This design was run with modified .lib files in place of the original ASAP7 PDK's. Gate delays, capacitances and power were changed (see the excerpt below), so these are not the results of the original ASAP7. The PDK's .lef, .gds and wire RC files are unchanged.

--- src/rtl/stage_pkg.sv ---
// Shared opcodes, stage encoding and constants for the stage datapath.
package stage_pkg;

  localparam logic [1:0] OP_ADD = 2'b00;
  localparam logic [1:0] OP_SUB = 2'b01;
  localparam logic [1:0] OP_MUL = 2'b10;
  localparam logic [1:0] OP_DIV = 2'b11;

  localparam logic [31:0] DIV0_RESULT = 32'hFFFF_FFFF;

  typedef enum logic [2:0] {
    IDLE,
    NUM1,
    NUM2,
    OP,
    ANS
  } stage_e;

  // The selector may raise several levels at once; later stages win.
  function automatic stage_e decode_stage(input logic store_num1,
                                          input logic store_num2,
                                          input logic display_16bit_switches,
                                          input logic display_operation,
                                          input logic display_32bit_answer);
    if (display_32bit_answer)                        return ANS;
    else if (display_operation)                      return OP;
    else if (store_num2)                             return NUM2;
    else if (store_num1 && display_16bit_switches)   return NUM1;
    else                                             return IDLE;
  endfunction

endpackage

--- src/rtl/seq_muldiv.sv ---
// Iterative unsigned multiplier (shift-add) and restoring divider, one bit per cycle.
module seq_muldiv
  import stage_pkg::*;
#(
  parameter int WIDTH = 16,
  parameter int ITER  = WIDTH
) (
  input  logic               clk,
  input  logic               rst_n,
  input  logic               start,
  input  logic [1:0]         mode,
  input  logic [WIDTH-1:0]   a,
  input  logic [WIDTH-1:0]   b,
  input  logic               abort,
  output logic               busy,
  output logic               done,
  output logic [2*WIDTH-1:0] result
);

  localparam int RW = 2 * WIDTH;
  localparam int CW = $clog2(ITER + 1);

  logic            busy_q, busy_d;
  logic            div_q, div_d;
  logic [CW-1:0]   cnt_q, cnt_d;
  logic [RW-1:0]   acc_q, acc_d;      // product accumulator, or remainder in the low half
  logic [RW-1:0]   mcand_q, mcand_d;  // shifting multiplicand, or divisor in the low half
  logic [WIDTH-1:0] mplier_q, mplier_d; // multiplier bits, or dividend/quotient shift
  logic [WIDTH:0]  rem_sh, rem_next;
  logic            q_bit;
  logic            last;

  assign last = (cnt_q == CW'(ITER - 1));

  // NOTE: every variable gets a default at the top of always_comb so no path
  // leaves it unassigned, which would otherwise infer a latch.
  always_comb begin
    busy_d   = busy_q;
    div_d    = div_q;
    cnt_d    = cnt_q;
    acc_d    = acc_q;
    mcand_d  = mcand_q;
    mplier_d = mplier_q;
    rem_sh   = {acc_q[WIDTH-1:0], mplier_q[WIDTH-1]};
    rem_next = rem_sh;
    q_bit    = 1'b0;

    if (start) begin
      busy_d   = 1'b1;
      div_d    = (mode == OP_DIV);
      cnt_d    = '0;
      acc_d    = '0;
      mcand_d  = (mode == OP_DIV) ? RW'(b) : RW'(a);
      mplier_d = (mode == OP_DIV) ? a : b;
    end else if (abort) begin
      busy_d = 1'b0;
    end else if (busy_q) begin
      if (div_q) begin
        if (rem_sh >= {1'b0, mcand_q[WIDTH-1:0]}) begin
          rem_next = rem_sh - {1'b0, mcand_q[WIDTH-1:0]};
          q_bit    = 1'b1;
        end
        acc_d    = RW'(rem_next[WIDTH-1:0]);
        mplier_d = {mplier_q[WIDTH-2:0], q_bit};
      end else begin
        if (mplier_q[0]) acc_d = acc_q + mcand_q;
        mcand_d  = mcand_q << 1;
        mplier_d = mplier_q >> 1;
      end
      cnt_d = cnt_q + 1'b1;
      if (last) busy_d = 1'b0;
    end
  end

  // The final iteration's result is presented combinationally so the
  // consumer can register it on the same edge the engine goes idle.
  assign done   = busy_q && last && !abort && !start;
  assign result = div_q ? {acc_d[WIDTH-1:0], mplier_d} : acc_d;
  assign busy   = busy_q;

  // NOTE: sequential state uses non-blocking assignments so every register
  // samples its next value from the same pre-edge snapshot.
  // NOTE: the asynchronous active-low reset clears state without waiting for a clock edge.
  always_ff @(posedge clk or negedge rst_n) begin
    if (!rst_n) begin
      busy_q   <= 1'b0;
      div_q    <= 1'b0;
      cnt_q    <= '0;
      acc_q    <= '0;
      mcand_q  <= '0;
      mplier_q <= '0;
    end else begin
      busy_q   <= busy_d;
      div_q    <= div_d;
      cnt_q    <= cnt_d;
      acc_q    <= acc_d;
      mcand_q  <= mcand_d;
      mplier_q <= mplier_d;
    end
  end

endmodule

--- src/rtl/stage_datapath.sv ---
// Operand capture, launch/abort control and display mux driven by the stage selector levels.
module stage_datapath
  import stage_pkg::*;
#(
  parameter int WIDTH = 16,
  parameter int ITER  = WIDTH
) (
  input  logic               clk,
  input  logic               rst_n,
  input  logic [WIDTH-1:0]   sw,
  input  logic               store_num1,
  input  logic               store_num2,
  input  logic               store_operation,
  input  logic               display_16bit_switches,
  input  logic               display_operation,
  input  logic               display_32bit_answer,
  output logic [2*WIDTH-1:0] display_value,
  output logic               busy,
  output logic               answer_valid,
  output logic               div_zero
);

  localparam int RW = 2 * WIDTH;

  stage_e           stage;
  logic             ans, start;
  logic             eng_start, eng_done, eng_busy;
  logic [RW-1:0]    eng_result;

  logic [WIDTH-1:0] a_q, a_d, b_q, b_d;
  logic [1:0]       op_q, op_d;
  logic [RW-1:0]    result_q, result_d;
  logic [RW-1:0]    display_q, display_d;
  logic             valid_q, valid_d;
  logic             dz_q, dz_d;
  logic             prev_ans_q;

  // The operation stage is recognised from display_operation alone.
  logic unused_store_operation;
  assign unused_store_operation = store_operation;

  assign stage = decode_stage(store_num1, store_num2, display_16bit_switches,
                              display_operation, display_32bit_answer);
  assign ans   = (stage == ANS);
  assign start = ans && !prev_ans_q;

  assign eng_start = start && op_q[1] && !((op_q == OP_DIV) && (b_q == '0));

  seq_muldiv #(.WIDTH(WIDTH), .ITER(ITER)) u_muldiv (
    .clk    (clk),
    .rst_n  (rst_n),
    .start  (eng_start),
    .mode   (op_q),
    .a      (a_q),
    .b      (b_q),
    .abort  (!ans),
    .busy   (eng_busy),
    .done   (eng_done),
    .result (eng_result)
  );

  always_comb begin
    a_d       = a_q;
    b_d       = b_q;
    op_d      = op_q;
    result_d  = result_q;
    valid_d   = valid_q;
    dz_d      = dz_q;
    display_d = '0;

    unique case (stage)
      NUM1:    a_d  = sw;
      NUM2:    b_d  = sw;
      OP:      op_d = sw[1:0];
      default: ;
    endcase

    if (!ans) begin
      valid_d = 1'b0;
    end else if (start) begin
      dz_d    = 1'b0;
      valid_d = 1'b0;
      unique case (op_q)
        OP_ADD: begin
          result_d = RW'(a_q) + RW'(b_q);
          valid_d  = 1'b1;
        end
        OP_SUB: begin
          result_d = RW'(a_q) - RW'(b_q);
          valid_d  = 1'b1;
        end
        OP_DIV: begin
          if (b_q == '0) begin
            result_d = RW'(DIV0_RESULT);
            dz_d     = 1'b1;
            valid_d  = 1'b1;
          end
        end
        default: ;
      endcase
    end else if (eng_done) begin
      result_d = eng_result;
      valid_d  = 1'b1;
    end

    // Built from next-state values so a finished answer shows on the same edge it becomes valid.
    unique case (stage)
      NUM1, NUM2: display_d = RW'(sw);
      OP:         display_d = RW'(sw[1:0]);
      ANS:        display_d = valid_d ? result_d : '0;
      default:    display_d = '0;
    endcase
  end

  always_ff @(posedge clk or negedge rst_n) begin
    if (!rst_n) begin
      a_q        <= '0;
      b_q        <= '0;
      op_q       <= OP_ADD;
      result_q   <= '0;
      display_q  <= '0;
      valid_q    <= 1'b0;
      dz_q       <= 1'b0;
      prev_ans_q <= 1'b0;
    end else begin
      a_q        <= a_d;
      b_q        <= b_d;
      op_q       <= op_d;
      result_q   <= result_d;
      display_q  <= display_d;
      valid_q    <= valid_d;
      dz_q       <= dz_d;
      prev_ans_q <= ans;
    end
  end

  assign display_value = display_q;
  assign busy          = eng_busy;
  assign answer_valid  = valid_q;
  assign div_zero      = dz_q;

endmodule

--- config.mk ---
export PLATFORM = asap7
export DESIGN_NAME = stage_datapath
export DESIGN_NICKNAME = d
export VERILOG_FILES = /design/src/rtl/stage_pkg.sv /design/src/rtl/seq_muldiv.sv /design/src/rtl/stage_datapath.sv
export SDC_FILE = /design/constraint.sdc
export NUM_CORES = 1
export LEC_CHECK = 0
export ABC_AREA = 1
export BUFFER_PORTS_ARGS = -buffer_cell BUFx2_ASAP7_75t_R
export CORE_MARGIN = 1.5
export CORE_UTILIZATION = 36
export CORNER = TC
export CTS_CLUSTER_SIZE = 14
export DETAILED_ROUTE_END_ITERATION = 8
export HOLD_SLACK_MARGIN = 3.0
export PLACE_DENSITY_LB_ADDON = 0.12
export REMOVE_ABC_BUFFERS = 1
export SLEW_MARGIN = 10
export SYNTH_ARGS = -nofsm -noshare
export SYNTH_HDL_FRONTEND = slang
export SYNTH_SLANG_ARGS = --single-unit
export TC_NLDM_LIB_FILES = /design/modified/asap7sc7p5t_AO_RVT_TT_nldm_211120.lib /design/modified/asap7sc7p5t_INVBUF_RVT_TT_nldm_220122.lib /design/modified/asap7sc7p5t_OA_RVT_TT_nldm_211120.lib /design/modified/asap7sc7p5t_SIMPLE_RVT_TT_nldm_211120.lib /design/modified/asap7sc7p5t_SEQ_RVT_TT_nldm_220123.lib
--- constraint.sdc ---
# times in ps, capacitances in fF
create_clock -name clk -period 620 [get_ports clk]
set_input_delay 124 -clock clk [delete_from_list [all_inputs] [get_ports clk]]
set_output_delay 124 -clock clk [all_outputs]
set_load 2 [all_outputs]
--- asap7_excerpts/config.mk ---
# Excerpt of asap7/config.mk
# A value set with ?= is a default, which the design's own settings replace.
export DONT_USE_CELLS          = *x1p*_ASAP7* *xp*_ASAP7*
export DONT_USE_CELLS          += SDF* ICG*
export MIN_ROUTING_LAYER       ?= M2
export MIN_CLK_ROUTING_LAYER   ?= M4
export MAX_ROUTING_LAYER       ?= M7
--- asap7_excerpts/tech.lef ---
# Excerpt of asap7/lef/asap7_tech_1x_201209.lef
LAYER M2
  TYPE ROUTING ;
  DIRECTION HORIZONTAL ;
  WIDTH 0.018 ;
  PITCH 0.045 0.036 ;
END M2
LAYER M3
  TYPE ROUTING ;
  DIRECTION VERTICAL ;
  PITCH 0.036 ;
  WIDTH 0.018 ;
END M3
LAYER M4
  TYPE ROUTING ;
  DIRECTION HORIZONTAL ;
  PITCH 0.048 ;
  WIDTH 0.024 ;
END M4
LAYER M5
  TYPE ROUTING ;
  DIRECTION VERTICAL ;
  PITCH 0.048 ;
  WIDTH 0.024 ;
END M5
LAYER M6
  TYPE ROUTING ;
  DIRECTION HORIZONTAL ;
  PITCH 0.064 ;
  WIDTH 0.032 ;
END M6
LAYER M7
  TYPE ROUTING ;
  DIRECTION VERTICAL ;
  PITCH 0.064 ;
  WIDTH 0.032 ;
  TYPE ROUTING ;
  DIRECTION VERTICAL ;
END M7
# Excerpt of asap7/lef/asap7sc7p5t_28_R_1x_220121a.lef
SITE asap7sc7p5t
  CLASS CORE ;
  SIZE 0.054 BY 0.270 ;
END asap7sc7p5t
--- asap7_excerpts/setRC.tcl ---
# Excerpt of asap7/setRC.tcl
# kohm/um and fF/um, for estimates until the routed wires are extracted.
set_layer_rc -layer M2 -resistance 4.62311E-02 -capacitance 1.84542E-01
set_layer_rc -layer M3 -resistance 3.63251E-02 -capacitance 1.53955E-01
set_layer_rc -layer M4 -resistance 2.03083E-02 -capacitance 1.89434E-01
set_layer_rc -layer M5 -resistance 1.93005E-02 -capacitance 1.71593E-01
set_layer_rc -layer M6 -resistance 1.18619E-02 -capacitance 1.76146E-01
set_layer_rc -layer M7 -resistance 1.25311E-02 -capacitance 1.47030E-01
set_wire_rc -signal -resistance 3.23151E-02 -capacitance 1.73323E-01
set_wire_rc -clock -resistance 5.13971E-02 -capacitance 1.44549E-01
--- asap7_excerpts/modified/cells.lib ---
/* modified .lib (not the original values) */
/* Excerpt of the modified library that the flow read. Cells: for some kinds of gate, the type with
   the most instances after synthesis. Some cells of the worst setup path after synthesis are
   included. Some of that path's arcs have their delay table, with only the index points near the
   path's slews and loads. The other tables are samples, cut to their first index points. Units and
   nominal conditions, the same in each file, are given once. Everything else is left out. */
/* /design/modified/asap7sc7p5t_AO_RVT_TT_nldm_211120.lib (modified) */
library (asap7sc7p5t_AO_RVT_TT_nldm_211120) {
  delay_model : table_lookup;
  capacitive_load_unit (1,ff);
  leakage_power_unit : "1pW";
  time_unit : "1ps";
  voltage_unit : "1V";
  nom_voltage : 0.7;
  lu_table_template (delay_template_7x7_x1) {
    variable_1 : input_net_transition;
    variable_2 : total_output_net_capacitance;
  }
  power_lut_template (power_template_7x7_x1) {
    variable_1 : input_transition_time;
    variable_2 : total_output_net_capacitance;
  }
  cell (AO21x1_ASAP7_75t_R) {
    area : 0.08748;
    leakage_power () {
      value : 270.573;
    }
    pin (Y) {
      direction : output;
      function : "(A1 * A2) + (B)";
      timing () {
        related_pin : "A1";
        timing_sense : positive_unate;
        timing_type : combinational;
        cell_rise (delay_template_7x7_x1) {
          index_1 ("5, 10, 20");
          index_2 ("0.72, 1.44");
          values ( \
            "13.9677, 16.7091", \
            "14.8958, 17.6359", \
            "16.6006, 19.3436" \
          );
        }
      }
      internal_power () {
        related_pin : "B";
        when : "(!A1 * !A2)";
        rise_power (power_template_7x7_x1) {
          index_1 ("5, 10, 20");
          index_2 ("0.72, 1.44, 2.88");
          values ( \
            "0.186983, 0.194483, 0.200623", \
            "0.179287, 0.186363, 0.192729", \
            "0.171747, 0.17771, 0.185744" \
          );
        }
      }
    }
    pin (A1) {
      direction : input;
      capacitance : 0.739513;
    }
    pin (A2) {
      direction : input;
      capacitance : 0.758127;
    }
    pin (B) {
      direction : input;
      capacitance : 0.75908;
    }
  }
}
/* /design/modified/asap7sc7p5t_INVBUF_RVT_TT_nldm_220122.lib (modified) */
library (asap7sc7p5t_INVBUF_RVT_TT_nldm_211120) {
  lu_table_template (delay_template_7x7_x1) {
    variable_1 : input_net_transition;
    variable_2 : total_output_net_capacitance;
  }
  cell (BUFx2_ASAP7_75t_R) {
    area : 0.0729;
    leakage_power () {
      value : 319.237;
    }
    pin (Y) {
      direction : output;
      function : "A";
    }
    pin (A) {
      direction : input;
      capacitance : 0.65182;
    }
  }
  cell (BUFx3_ASAP7_75t_R) {
    area : 0.08748;
    pin (Y) {
      direction : output;
      function : "A";
      timing () {
        related_pin : "A";
        timing_sense : positive_unate;
        timing_type : combinational;
        cell_rise (delay_template_7x7_x1) {
          index_1 ("10, 20, 40");
          index_2 ("2.88, 5.76, 11.52, 23.04");
          values ( \
            "15.6025, 18.9774, 25.2853, 37.5745", \
            "18.2165, 21.5688, 27.809, 40.1026", \
            "22.4552, 25.8636, 32.1824, 44.463" \
          );
        }
      }
    }
    pin (A) {
      direction : input;
      capacitance : 0.7681;
    }
  }
  cell (INVx1_ASAP7_75t_R) {
    area : 0.04374;
    leakage_power () {
      value : 93.109;
    }
    pin (Y) {
      direction : output;
      function : "!A";
    }
    pin (A) {
      direction : input;
      capacitance : 0.731515;
    }
  }
  cell (INVx3_ASAP7_75t_R) {
    area : 0.0729;
    pin (Y) {
      direction : output;
      function : "!A";
      timing () {
        related_pin : "A";
        timing_sense : negative_unate;
        timing_type : combinational;
        cell_rise (delay_template_7x7_x1) {
          index_1 ("20, 40");
          index_2 ("2.88, 5.76, 11.52");
          values ( \
            "12.1087, 16.4073, 23.6978", \
            "16.3992, 22.2762, 31.0092" \
          );
        }
      }
    }
    pin (A) {
      direction : input;
      capacitance : 2.08489;
    }
  }
}
/* /design/modified/asap7sc7p5t_OA_RVT_TT_nldm_211120.lib (modified) */
library (asap7sc7p5t_OA_RVT_TT_nldm_211120) {
  lu_table_template (delay_template_7x7_x1) {
    variable_1 : input_net_transition;
    variable_2 : total_output_net_capacitance;
  }
  power_lut_template (power_template_7x7_x1) {
    variable_1 : input_transition_time;
    variable_2 : total_output_net_capacitance;
  }
  cell (OAI21x1_ASAP7_75t_R) {
    area : 0.11664;
    leakage_power () {
      value : 364.221;
    }
    pin (Y) {
      direction : output;
      function : "(!A1 * !A2) + (!B)";
      timing () {
        related_pin : "A1";
        timing_sense : negative_unate;
        timing_type : combinational;
        cell_rise (delay_template_7x7_x1) {
          index_1 ("20, 40, 80");
          index_2 ("0.72, 1.44, 2.88");
          values ( \
            "14.5453, 17.4823, 23.0223", \
            "18.9083, 22.7848, 29.3832", \
            "24.8722, 29.9688, 38.7567" \
          );
        }
      }
      internal_power () {
        related_pin : "B";
        when : "(!A1 * A2)";
        rise_power (power_template_7x7_x1) {
          index_1 ("5, 10");
          index_2 ("0.72, 1.44, 2.88");
          values ( \
            "0.516824, 0.522375, 0.531295", \
            "0.50177, 0.511824, 0.515478" \
          );
        }
      }
    }
    pin (A1) {
      direction : input;
      capacitance : 1.0679;
    }
    pin (A2) {
      direction : input;
      capacitance : 0.914397;
    }
    pin (B) {
      direction : input;
      capacitance : 1.20066;
    }
  }
}
/* /design/modified/asap7sc7p5t_SIMPLE_RVT_TT_nldm_211120.lib (modified) */
library (asap7sc7p5t_SIMPLE_RVT_TT_nldm_211120) {
  lu_table_template (delay_template_7x7_x1) {
    variable_1 : input_net_transition;
    variable_2 : total_output_net_capacitance;
  }
  cell (AND2x2_ASAP7_75t_R) {
    area : 0.08748;
    leakage_power () {
      value : 283.096;
    }
    pin (Y) {
      direction : output;
      function : "(A * B)";
    }
    pin (A) {
      direction : input;
      capacitance : 0.473659;
    }
    pin (B) {
      direction : input;
      capacitance : 0.515796;
    }
  }
  cell (AND3x1_ASAP7_75t_R) {
    area : 0.08748;
    pin (Y) {
      direction : output;
      function : "(A * B * C)";
      timing () {
        related_pin : "A";
        timing_sense : positive_unate;
        timing_type : combinational;
        cell_rise (delay_template_7x7_x1) {
          index_1 ("5, 10");
          index_2 ("0.72, 1.44");
          values ( \
            "18.6177, 21.8328", \
            "19.7192, 22.9744" \
          );
        }
      }
    }
    pin (A) {
      direction : input;
      capacitance : 0.57796;
    }
    pin (B) {
      direction : input;
      capacitance : 0.541955;
    }
    pin (C) {
      direction : input;
      capacitance : 0.541244;
    }
  }
  cell (FAx1_ASAP7_75t_R) {
    area : 0.20412;
    leakage_power () {
      value : 460.45;
    }
    pin (CON) {
      direction : output;
      function : "(!A * !B) + (!A * !CI) + (!B * !CI)";
      timing () {
        related_pin : "A";
        timing_sense : negative_unate;
        timing_type : combinational;
        cell_rise (delay_template_7x7_x1) {
          index_1 ("5, 10, 20");
          index_2 ("0.72, 1.44, 2.88");
          values ( \
            "19.235, 24.8775, 36.1008", \
            "20.8372, 26.5336, 37.7432", \
            "23.7042, 29.3934, 40.6476" \
          );
        }
      }
    }
    pin (SN) {
      direction : output;
      function : "(A * B * !CI) + (A * !B * CI) + (!A * B * CI) + (!A * !B * !CI)";
    }
    pin (A) {
      direction : input;
      capacitance : 2.39332;
    }
    pin (B) {
      direction : input;
      capacitance : 2.61569;
    }
    pin (CI) {
      direction : input;
      capacitance : 1.95774;
    }
  }
  cell (NAND2x1_ASAP7_75t_R) {
    area : 0.08748;
    leakage_power () {
      value : 139.59;
    }
    pin (Y) {
      direction : output;
      function : "(!A) + (!B)";
      timing () {
        related_pin : "A";
        timing_sense : negative_unate;
        timing_type : combinational;
        cell_rise (delay_template_7x7_x1) {
          index_1 ("5, 10, 20");
          index_2 ("0.72, 1.44");
          values ( \
            "12.4525, 16.0096", \
            "14.511, 18.1848", \
            "18.9008, 22.5054" \
          );
        }
      }
    }
    pin (A) {
      direction : input;
      capacitance : 1.39616;
    }
    pin (B) {
      direction : input;
      capacitance : 1.39637;
    }
  }
  cell (NOR2x1_ASAP7_75t_R) {
    area : 0.08748;
    leakage_power () {
      value : 128.839;
    }
    pin (Y) {
      direction : output;
      function : "(!A * !B)";
      timing () {
        related_pin : "B";
        timing_sense : negative_unate;
        timing_type : combinational;
        cell_rise (delay_template_7x7_x1) {
          index_1 ("20, 40");
          index_2 ("2.88, 5.76, 11.52");
          values ( \
            "20.9743, 31.9098, 53.6116", \
            "27.0248, 38.2639, 60.0216" \
          );
        }
      }
    }
    pin (A) {
      direction : input;
      capacitance : 1.14155;
    }
    pin (B) {
      direction : input;
      capacitance : 1.15959;
    }
  }
  cell (OR3x1_ASAP7_75t_R) {
    area : 0.08748;
    leakage_power () {
      value : 161.022;
    }
    pin (Y) {
      direction : output;
      function : "(A) + (B) + (C)";
    }
    pin (A) {
      direction : input;
      capacitance : 0.573764;
    }
    pin (B) {
      direction : input;
      capacitance : 0.53647;
    }
    pin (C) {
      direction : input;
      capacitance : 0.536748;
    }
  }
  cell (OR3x2_ASAP7_75t_R) {
    area : 0.10206;
    pin (Y) {
      direction : output;
      function : "(A) + (B) + (C)";
      timing () {
        related_pin : "B";
        timing_sense : positive_unate;
        timing_type : combinational;
        cell_fall (delay_template_7x7_x1) {
          index_1 ("40, 80");
          index_2 ("1.44, 2.88, 5.76");
          values ( \
            "39.6957, 43.518, 49.676", \
            "47.2108, 51.2307, 57.5766" \
          );
        }
      }
    }
    pin (A) {
      direction : input;
      capacitance : 0.573716;
    }
    pin (B) {
      direction : input;
      capacitance : 0.534579;
    }
    pin (C) {
      direction : input;
      capacitance : 0.563056;
    }
  }
  cell (TIEHIx1_ASAP7_75t_R) {
    area : 0.04374;
    leakage_power () {
      value : 2.2973;
    }
    pin (H) {
      direction : output;
      function : "1";
    }
  }
  cell (XOR2x2_ASAP7_75t_R) {
    area : 0.16038;
    leakage_power () {
      value : 543.2;
    }
    pin (Y) {
      direction : output;
      function : "(A * !B) + (!A * B)";
      timing () {
        related_pin : "A";
        timing_sense : positive_unate;
        timing_type : combinational;
        when : "!B";
        cell_rise (delay_template_7x7_x1) {
          index_1 ("5, 10");
          index_2 ("1.44, 2.88");
          values ( \
            "15.6782, 18.3371", \
            "16.4992, 19.1563" \
          );
        }
      }
    }
    pin (A) {
      direction : input;
      capacitance : 0.939254;
    }
    pin (B) {
      direction : input;
      capacitance : 0.991472;
    }
  }
}
/* /design/modified/asap7sc7p5t_SEQ_RVT_TT_nldm_220123.lib (modified) */
library (asap7sc7p5t_SEQ_RVT_TT_nldm_220123) {
  lu_table_template (delay_template_7x7) {
    variable_1 : input_net_transition;
    variable_2 : total_output_net_capacitance;
  }
  power_lut_template (passive_power_template_7x1) {
    variable_1 : input_transition_time;
  }
  cell (DFFASRHQNx1_ASAP7_75t_R) {
    area : 0.37908;
    leakage_power () {
      value : 484.772;
    }
    pin (QN) {
      direction : output;
      function : "IQN";
      timing () {
        related_pin : "CLK";
        timing_sense : non_unate;
        timing_type : rising_edge;
        cell_rise (delay_template_7x7) {
          index_1 ("5, 10");
          index_2 ("0.72, 1.44, 2.88");
          values ( \
            "50.7731, 55.9079, 64.3516", \
            "52.4806, 57.6136, 66.0631" \
          );
        }
      }
    }
    pin (CLK) {
      direction : input;
      capacitance : 0.55085;
      internal_power () {
        when : "(!D * !RESETN * !SETN * !QN)";
        rise_power (passive_power_template_7x1) {
          index_1 ("5, 10");
          values ( \
            "0.507327, 0.501805" \
          );
        }
      }
    }
    pin (D) {
      direction : input;
      capacitance : 0.668398;
    }
    pin (RESETN) {
      direction : input;
      capacitance : 0.88035;
    }
    pin (SETN) {
      direction : input;
      capacitance : 1.28455;
    }
    ff (IQN,IQNN) {
      clear : "!SETN";
      clocked_on : "CLK";
      next_state : "!D";
      preset : "!RESETN";
    }
  }
}
# results with the modified .lib
# Word-level counts from Yosys, hierarchy flattened

Cells that the tools add are included.

Input port bits: 24
Memories: 0
Word-level logic and storage cells: 90
Latch bits: 0
Memory bits (writable): 0
Memory bits (read-only): 0
Output and inout port bits: 35
Register bits after elaboration: 188

Muxes and demuxes: 42
Shift-type cells: 0
Eq/ne operators: 8
$mul: 0
Bitwise operators: 0
Div/mod/pow operators: 0
$lt $le $gt $ge: 1
Reductions and logical operators: 20
$add $sub $neg: 5

Operators by type and width:

| kind                | count |
|---|---|
| $mux 32             | 15 |
| $pmux 32 s3         | 2 |
| $mux 16             | 7 |
| $add 32x32->32      | 1 |
| $add 16x16->17      | 1 |
| $ge 17x16->1        | 1 |
| $sub 16x16->17      | 1 |
| $logic_not 16->1    | 1 |
| $sub 16x16->16      | 1 |
| $mux 5              | 3 |
| $mux 1              | 11 |
| $logic_and 1x1->1   | 8 |
| $eq 3x2->1 const B  | 2 |
| $add 5x1->5 const B | 1 |
| $eq 5x4->1 const B  | 1 |
| $mux 2              | 2 |
| $reduce_and 2->1    | 2 |
| $reduce_bool 2->1   | 2 |
| $reduce_or 2->1     | 2 |
| $eq 3x1->1 const B  | 1 |
| $eq 3x3->1 const B  | 1 |
| $logic_not 1->1     | 3 |
| $mux 3              | 1 |
| $reduce_and 3->1    | 1 |
| other kinds (5)     | 5 |

# Logic depth before layout (Yosys ltp)

Word-level depth: 16
Gate-level depth with buffers: 16
Gate-level depth less buffers: 15

# Hierarchy

A second synthesis with hierarchy kept.

Cell total of the unflattened synthesis: 2,147
Area total of the unflattened synthesis: 257.337 um^2

Modules (own cells, without submodules):

| module         | area each (um^2) | instances | cells an instance |
|---|---|---|---|
| seq_muldiv     | 145.392          | 1         | 1,257 |
| stage_datapath | 111.945          | 1         | 890 |

# Worst setup path before layout

Ideal clock, no wire load.

Path kind: input-to-reg
Start: input port display_32bit_answer
End: register display_q[10], in the netlist display_value[10]
Slack: 205.7 ps
Setup time: 25.1 ps
Cell stages on the path: 11
Arrival time: 389.2 ps
Path through: INVx1 -> NOR2x1 -> INVx1 -> OR3x2 -> INVx3 -> OR3x1 -> AND3x1 -> BUFx3 -> INVx3 -> BUFx3 -> OAI21x1

Word-level cells in the longest chain between the ends: 12

Ends and longest elaborated chain:

| item                                         | RTL line                                    | source |
|---|---|---|
| start, declared                              | stage_datapath.sv:16                        | `input logic display_32bit_answer,` |
| $mux 3 (*)                                   | stage_pkg.sv:25                             | `if (display_32bit_answer) return ANS;` |
| $eq 3x3->1                                   | stage_datapath.sv:44, stage_datapath.sv:107 |  |
| $logic_and 1x1->1                            | stage_datapath.sv:45                        | `assign start = ans && !prev_ans_q;` |
| $logic_and 1x1->1 (2 in a row)               | stage_datapath.sv:47                        | `assign eng_start = start && op_q[1] && !((op_q == OP_DIV) && (b_q == '0));` |
| $mux 32, or another cell as far along        | seq_muldiv.sv:48                            | `if (start) begin` |
| $mux 32 or $logic_and 1x1->1 (tied branches) | seq_muldiv.sv:78, seq_muldiv.sv:77          |  |
| $mux 32 or $mux 1 (tied branches)            | stage_datapath.sv:101                       | `end else if (eng_done) begin` |
| $mux 32 or $mux 1 (tied branches)            | stage_datapath.sv:80                        | `end else if (start) begin` |
| $mux 32 or $mux 1 (tied branches)            | stage_datapath.sv:78                        | `if (!ans) begin` |
| $mux 32                                      | stage_datapath.sv:110                       | `ANS: display_d = valid_d ? result_d : '0;` |
| $pmux 32 s3 (*)                              | stage_datapath.sv:107                       | `unique case (stage)` |
| named net display_d[10]                      | stage_datapath.sv:33                        | `logic [RW-1:0] display_q, display_d;` |
| end signal, assigned                         | stage_datapath.sv:130                       | `display_q <= display_d;` |
| end, declared                                | stage_datapath.sv:33                        |  |

The timed path passes the listed nets; every way through them passes the cells marked *.
A chain may end at the register's enable or synchronous reset.

# Worst setup path after layout

Start: register u_muldiv.mcand_q[1]
End: register display_q[22], in the netlist display_value[22]

Word-level cells in the longest chain between the ends: 12

Ends and longest elaborated chain:

| item                                         | RTL line                           | source |
|---|---|---|
| start, declared                              | seq_muldiv.sv:27                   | `logic [RW-1:0] mcand_q, mcand_d;` |
| start signal, assigned                       | seq_muldiv.sv:97                   | `mcand_q <= mcand_d;` |
| $add 32x32->32, or another cell as far along | seq_muldiv.sv:66                   | `if (mplier_q[0]) acc_d = acc_q + mcand_q;` |
| $mux 32 or $mux 16 (tied branches)           | seq_muldiv.sv:66, seq_muldiv.sv:59 |  |
| $mux 32 (*)                                  | seq_muldiv.sv:58                   | `if (div_q) begin` |
| $mux 32 (*)                                  | seq_muldiv.sv:57                   | `end else if (busy_q) begin` |
| $mux 32 (*)                                  | seq_muldiv.sv:55                   | `end else if (abort) begin` |
| $mux 32 (*)                                  | seq_muldiv.sv:48                   |  |
| $mux 32 (*)                                  | seq_muldiv.sv:78                   | `assign result = div_q ? {acc_d[WIDTH-1:0], mplier_d} : acc_d;` |
| $mux 32 (*)                                  | stage_datapath.sv:101              |  |
| $mux 32 (*)                                  | stage_datapath.sv:80               |  |
| $mux 32 (*)                                  | stage_datapath.sv:78               |  |
| named net result_d[22]                       | stage_datapath.sv:32               | `logic [RW-1:0] result_q, result_d;` |
| $mux 32 (*)                                  | stage_datapath.sv:110              |  |
| $pmux 32 s3 (*)                              | stage_datapath.sv:107              |  |
| named net display_d[22]                      | stage_datapath.sv:33               |  |

Marks and branches as above.

# The excerpt's cells in the synthesized netlist

Cells by type:

| cell             | count | area (um^2) |
|---|---|---|
| INVx1            | 315   | 13.778 |
| AO21x1           | 258   | 22.570 |
| NOR2x1           | 203   | 17.758 |
| OAI21x1          | 189   | 22.045 |
| DFFASRHQNx1      | 188   | 71.267 |
| AND2x2           | 121   | 10.585 |
| AND3x1           | 100   | 8.748 |
| BUFx2            | 91    | 6.634 |
| XOR2x2           | 76    | 12.189 |
| NAND2x1          | 48    | 4.199 |
| OR3x1            | 40    | 3.499 |
| BUFx3            | 15    | 1.312 |
| FAx1             | 5     | 1.021 |
| INVx3            | 2     | 0.146 |
| OR3x2            | 1     | 0.102 |
| TIEHIx1          | 1     | 0.044 |
| other types (27) | 370   | 45.752 |
| total            | 2,023 | 241.649 |

# Worst setup path after synthesis, arc by arc

Ideal clock, no wire load.

Path kind: input-to-reg
Arrival at the input port: 124.0 ps

Arc by arc:

| cell    | timing arc | transitions  | slew at the input (ps) | fanout | load capacitance (fF) | arc delay (ps) |
|---|---|---|---|---|---|---|
| INVx1   | A to Y     | rise to fall | 0.0                    | 8      | 5.07                  | 17.7 |
| NOR2x1  | B to Y     | fall to rise | 34.0                   | 9      | 5.94                  | 37.0 |
| INVx1   | A to Y     | rise to fall | 55.7                   | 7      | 4.83                  | 34.5 |
| OR3x2   | B to Y     | fall to fall | 41.4                   | 4      | 4.15                  | 46.5 |
| INVx3   | A to Y     | fall to rise | 22.3                   | 9      | 5.21                  | 16.2 |
| OR3x1   | A to Y     | rise to rise | 19.6                   | 1      | 0.58                  | 15.9 |
| AND3x1  | A to Y     | rise to rise | 8.3                    | 1      | 0.77                  | 19.6 |
| BUFx3   | A to Y     | rise to rise | 12.0                   | 9      | 6.52                  | 20.3 |
| INVx3   | A to Y     | rise to fall | 18.6                   | 7      | 7.62                  | 15.9 |
| BUFx3   | A to Y     | fall to fall | 19.9                   | 10     | 10.53                 | 26.7 |
| OAI21x1 | A1 to Y    | fall to rise | 22.3                   | 1      | 0.67                  | 14.8 |

Arrival time: 389.2 ps
Data required time: 594.9 ps
Slack: 205.7 ps

# results with the modified .lib
==> out/results.txt <==
The flow ran to the end, and the final reports show no timing, DRC or antenna violations. After detailed routing, the number of remaining DRC violations is 0. The count of buffers added on input and output ports is 57. Once the clock tree was built, the setup fixing pass inserted 0 buffers. The synthesized design contains 188 register bits. Counting instances in the post-synthesis netlist gives the leading cell types as INVx1_ASAP7_75t_R, AO21x1_ASAP7_75t_R, NOR2x1_ASAP7_75t_R.

During I/O placement, the number of pins put on the boundary was 59. The logs give 43 for the count of unique library cells instantiated by Yosys and 0 for the antenna diode count. The area of the core is 663 um2.

Entering global routing, the biggest net connects 89 pins. Wires add up to 6470 um. The analysis attributes to cell leakage a power of 392 nW. STA classifies the critical path endpoint as a flip-flop. In this run the register-to-register setup slack is 132 ps. The longest clock path from root to sink contains 2 buffers. After routing, the total negative slack on setup checks comes to 0 ps. The number of design-rule violations left by the first detailed-router iteration was 405.

The final count of pins violating max slew came out at 0. The critical path starts at u_muldiv.mcand_q[1]$_DFFE_PN0P_. Cell count of the worst reg-to-reg path: 13. The tools report the total via count in the routed design as 18200.

The finished layout holds 2450 standard cells, fillers aside. After layout, the minimum clock period comes to 488 ps. The tightest min-delay check is of the in2async type. The startpoint identified for the worst register-to-register timing path is u_muldiv.mcand_q[1]$_DFFE_PN0P_.

Clock tree synthesis selected as its root buffer the cell BUFx8_ASAP7_75t_R. In this run, post-CTS hold repair placed 0 buffers. The total clock buffers created by CTS was 17; the wire length per cell was 2.64 um. The clock input transition at the sequential cells of the worst setup and hold paths is 15 ps, and the synthesized instance count is 2023. Averaged over all synthesized cells, the footprint is 0.119 um2. The area enclosed by the die boundary is 836 um2. Setup repair after global routing left no endpoint under its margin. At the worst endpoint, the arrival time is 545 ps.

In this run the critical register-to-register path is captured at display_value[22]$_DFF_PN0_. The logs give 16000 for the via count of the first global-routing pass and 2417 for the number of cells in the design after placement. The HPWL after detailed placement is 4920 um. Derived from the worst setup path, the maximum achievable clock frequency is 2.05 GHz. The overall die height is 28.9 um. The H-tree was split into 4 levels. Hold is met by 45.1 ps.

Among all flip-flop cells after synthesis, the most frequent one is DFFASRHQNx1_ASAP7_75t_R. For this run, the post-layout net count is 2228. From left edge to right edge, the die measures 28.9 um.

Summed over its instances, the top area cell type makes up 29.5% of the synthesized netlist area. Across every metal layer, demand over resource in global routing totals 9.29%. In this run the tightest slew margin relative to its limit is 21.6%. TritonCTS built the clock tree. Using the TritonRoute via totals, the vias-per-cell ratio works out to 7.42. STA classifies the critical path startpoint as a flip-flop. The largest clock skew in the final design came out at 16.9 ps. Setup violations remaining at the end of the flow were counted as 0. In this run the remaining antenna-violating nets after routing total 0.

The fraction of synthesis flops using an asynchronous set or reset pin came out at 100%. Of all cell types, the one taking the most synthesized area is DFFASRHQNx1_ASAP7_75t_R. Power per standard cell area: 12900 mW/mm2. Clock tree synthesis found a total of 188 sinks. For the worst-skew pair, the clock arrives at the later sink with an insertion delay of 80 ps.

In this run the worst path has a maximum fanout of 21. The number of detailed-routing iterations run before antenna repair was 4. Peak ir drop on the vdd network: 3.61 mV. The run gives 0 as the post-CTS resize count. At the worst endpoint, the required time is 677 ps. The placer congestion estimate is 0.591, and the number of fill cells is 3526. The most common cell in the synthesized netlist is INVx1_ASAP7_75t_R. The tool flagged a number of max-cap violations equal to 0.

The floorplan has 95 rows. Startpoint-to-endpoint class of the critical path: reg2reg. The sequential share of the synthesized area came out at 29.5%. The tools report the end point of the critical path as display_value[22]$_DFF_PN0_. Once layout is complete, the utilization of the core stands at 39.7%. The number of endpoints with negative hold slack in the final report was 0; the number of synthesis warnings was 1.

The overall power of the completed layout is 0.00340 W. The post-synthesis instance area was 242 um2; the first-pass GRT wire length was 9500 um. The growth of design area from synthesis to finish was 9.02%.

For the pin with the worst max-slew slack, the measured transition is 251 ps. The share of cells above drive strength 1 works out to 21.0%. Once the floorplan was initialized, standard cells occupied 36.4% of the core.

The final critical-path share of the clock period is 78.7%, and the remaining global-route overflow is 0. By area the synthesized netlist is led by DFFASRHQNx1_ASAP7_75t_R, AO21x1_ASAP7_75t_R, OAI21x1_ASAP7_75t_R.
## state kept, by name, summed over array words and instances, names as in the netlist, 2 cells and up
signal	cells
u_muldiv.mcand_q	32
u_muldiv.acc_q	32
a_q	16
result_q	32
b_q	16
u_muldiv.mplier_q	16
u_muldiv.cnt_q	5
display_value	32
op_q	2
## metrics by stage
stage / worst slack (ps) / instance area [um2]
final: 132 / 263
after global routing: 120 / 263
after CTS: 133 / 263
after detailed placement: 117 / 254
after global placement: 123 / 254
after floorplan: -336 / 241
## layout make-up
cell class	count	area (um2)	share of cell area, %
Multi-Input combinational cell	1399	147	55.9
Sequential cell	188	71.3	27.1
Inverter	321	14.2	5.38
Tie cell	188	8.22	3.12
Timing Repair Buffer	84	7.14	2.71
Tap cell	238	6.94	2.63
Clock buffer	20	5.89	2.24
Clock inverter	12	2.62	0.996
## routing by layer
| metal | GRT usage, % | wire (um) |
|---|---|---|
| M2 | 22.2 | 2640 |
| M3 | 19.5 | 3300 |
| M4 | 1.67 | 429 |
| M5 | 1.56 | 96 |
| M6 | 0 | 0 |
| M7 | 0 | 0 |
## cell usage in the layout (no fill, tap or decap), types with 48 or more instances in the layout
cell type                instances
DFFASRHQNx1_ASAP7_75t_R        188
NAND2x1_ASAP7_75t_R             48
OAI21x1_ASAP7_75t_R            189
AND3x1_ASAP7_75t_R             100
TIEHIx1_ASAP7_75t_R            188
AO21x1_ASAP7_75t_R             258
AOI21x1_ASAP7_75t_R            151
BUFx2_ASAP7_75t_R               56
OA21x2_ASAP7_75t_R              62
XOR2x2_ASAP7_75t_R              76
AND2x2_ASAP7_75t_R             121
NOR2x1_ASAP7_75t_R             203
INVx1_ASAP7_75t_R              313
## where the power goes
part / switching (W) / leakage (nW) / internal, W / total, W
Combinational: 0.000943 / 315 / 0.000990 / 0.00193
Sequential: 0.000157 / 52.4 / 0.000801 / 0.000959
Clock: 0.000199 / 25.0 / 0.000309 / 0.000508
Total: 0.00130 / 392 / 0.00210 / 0.00340
## worst max-delay path, stage by stage, from the launching register on
cell and delay [ps]:
DFFASRHQNx1_ASAP7_75t_R 73, INVx1_ASAP7_75t_R 55, NOR2x1_ASAP7_75t_R 34, AOI21x1_ASAP7_75t_R 20
OAI21x1_ASAP7_75t_R 14, AOI21x1_ASAP7_75t_R 19, AOI21x1_ASAP7_75t_R 24, NOR2x2_ASAP7_75t_R 55
NOR2x1_ASAP7_75t_R 28, OAI21x1_ASAP7_75t_R 29, AND3x1_ASAP7_75t_R 36, OAI21x1_ASAP7_75t_R 20
AOI21x1_ASAP7_75t_R 20, AND2x4_ASAP7_75t_R 18
## kinds of logic after synthesis
group | synth area share (%)
XOR/XNOR | 7.90
AO/OA/AOI/OAI | 31.9
adder cells (fa/ha/maj) | 0.585
AND/OR/NAND/NOR | 20.6
other | 0.0181
flip-flops | 29.5
buffers and inverters | 9.59
## how the worst min path moves through the flow
| stage | startpoint | end | slack, ps | cells after the start |
|---|---|---|---|---|
| after floorplan | u_muldiv.cnt_q[3]$_DFFE_PN0P_ | u_muldiv.cnt_q[3]$_DFFE_PN0P_ | 56 | 1 |
| after global placement | u_muldiv.cnt_q[3]$_DFFE_PN0P_ | u_muldiv.cnt_q[3]$_DFFE_PN0P_ | 58 | 1 |
| after detailed placement | u_muldiv.cnt_q[3]$_DFFE_PN0P_ | u_muldiv.cnt_q[3]$_DFFE_PN0P_ | 59 | 1 |
| after CTS | display_32bit_answer | prev_ans_q$_DFF_PN0_ | 51 | 1 |
| after global routing | rst_n | result_q[20]$_DFF_PN0_ | 42 | 1 |
| final | rst_n | result_q[20]$_DFF_PN0_ | 45 | 1 |
No activity file was read; power rests on OpenSTA's default activity.
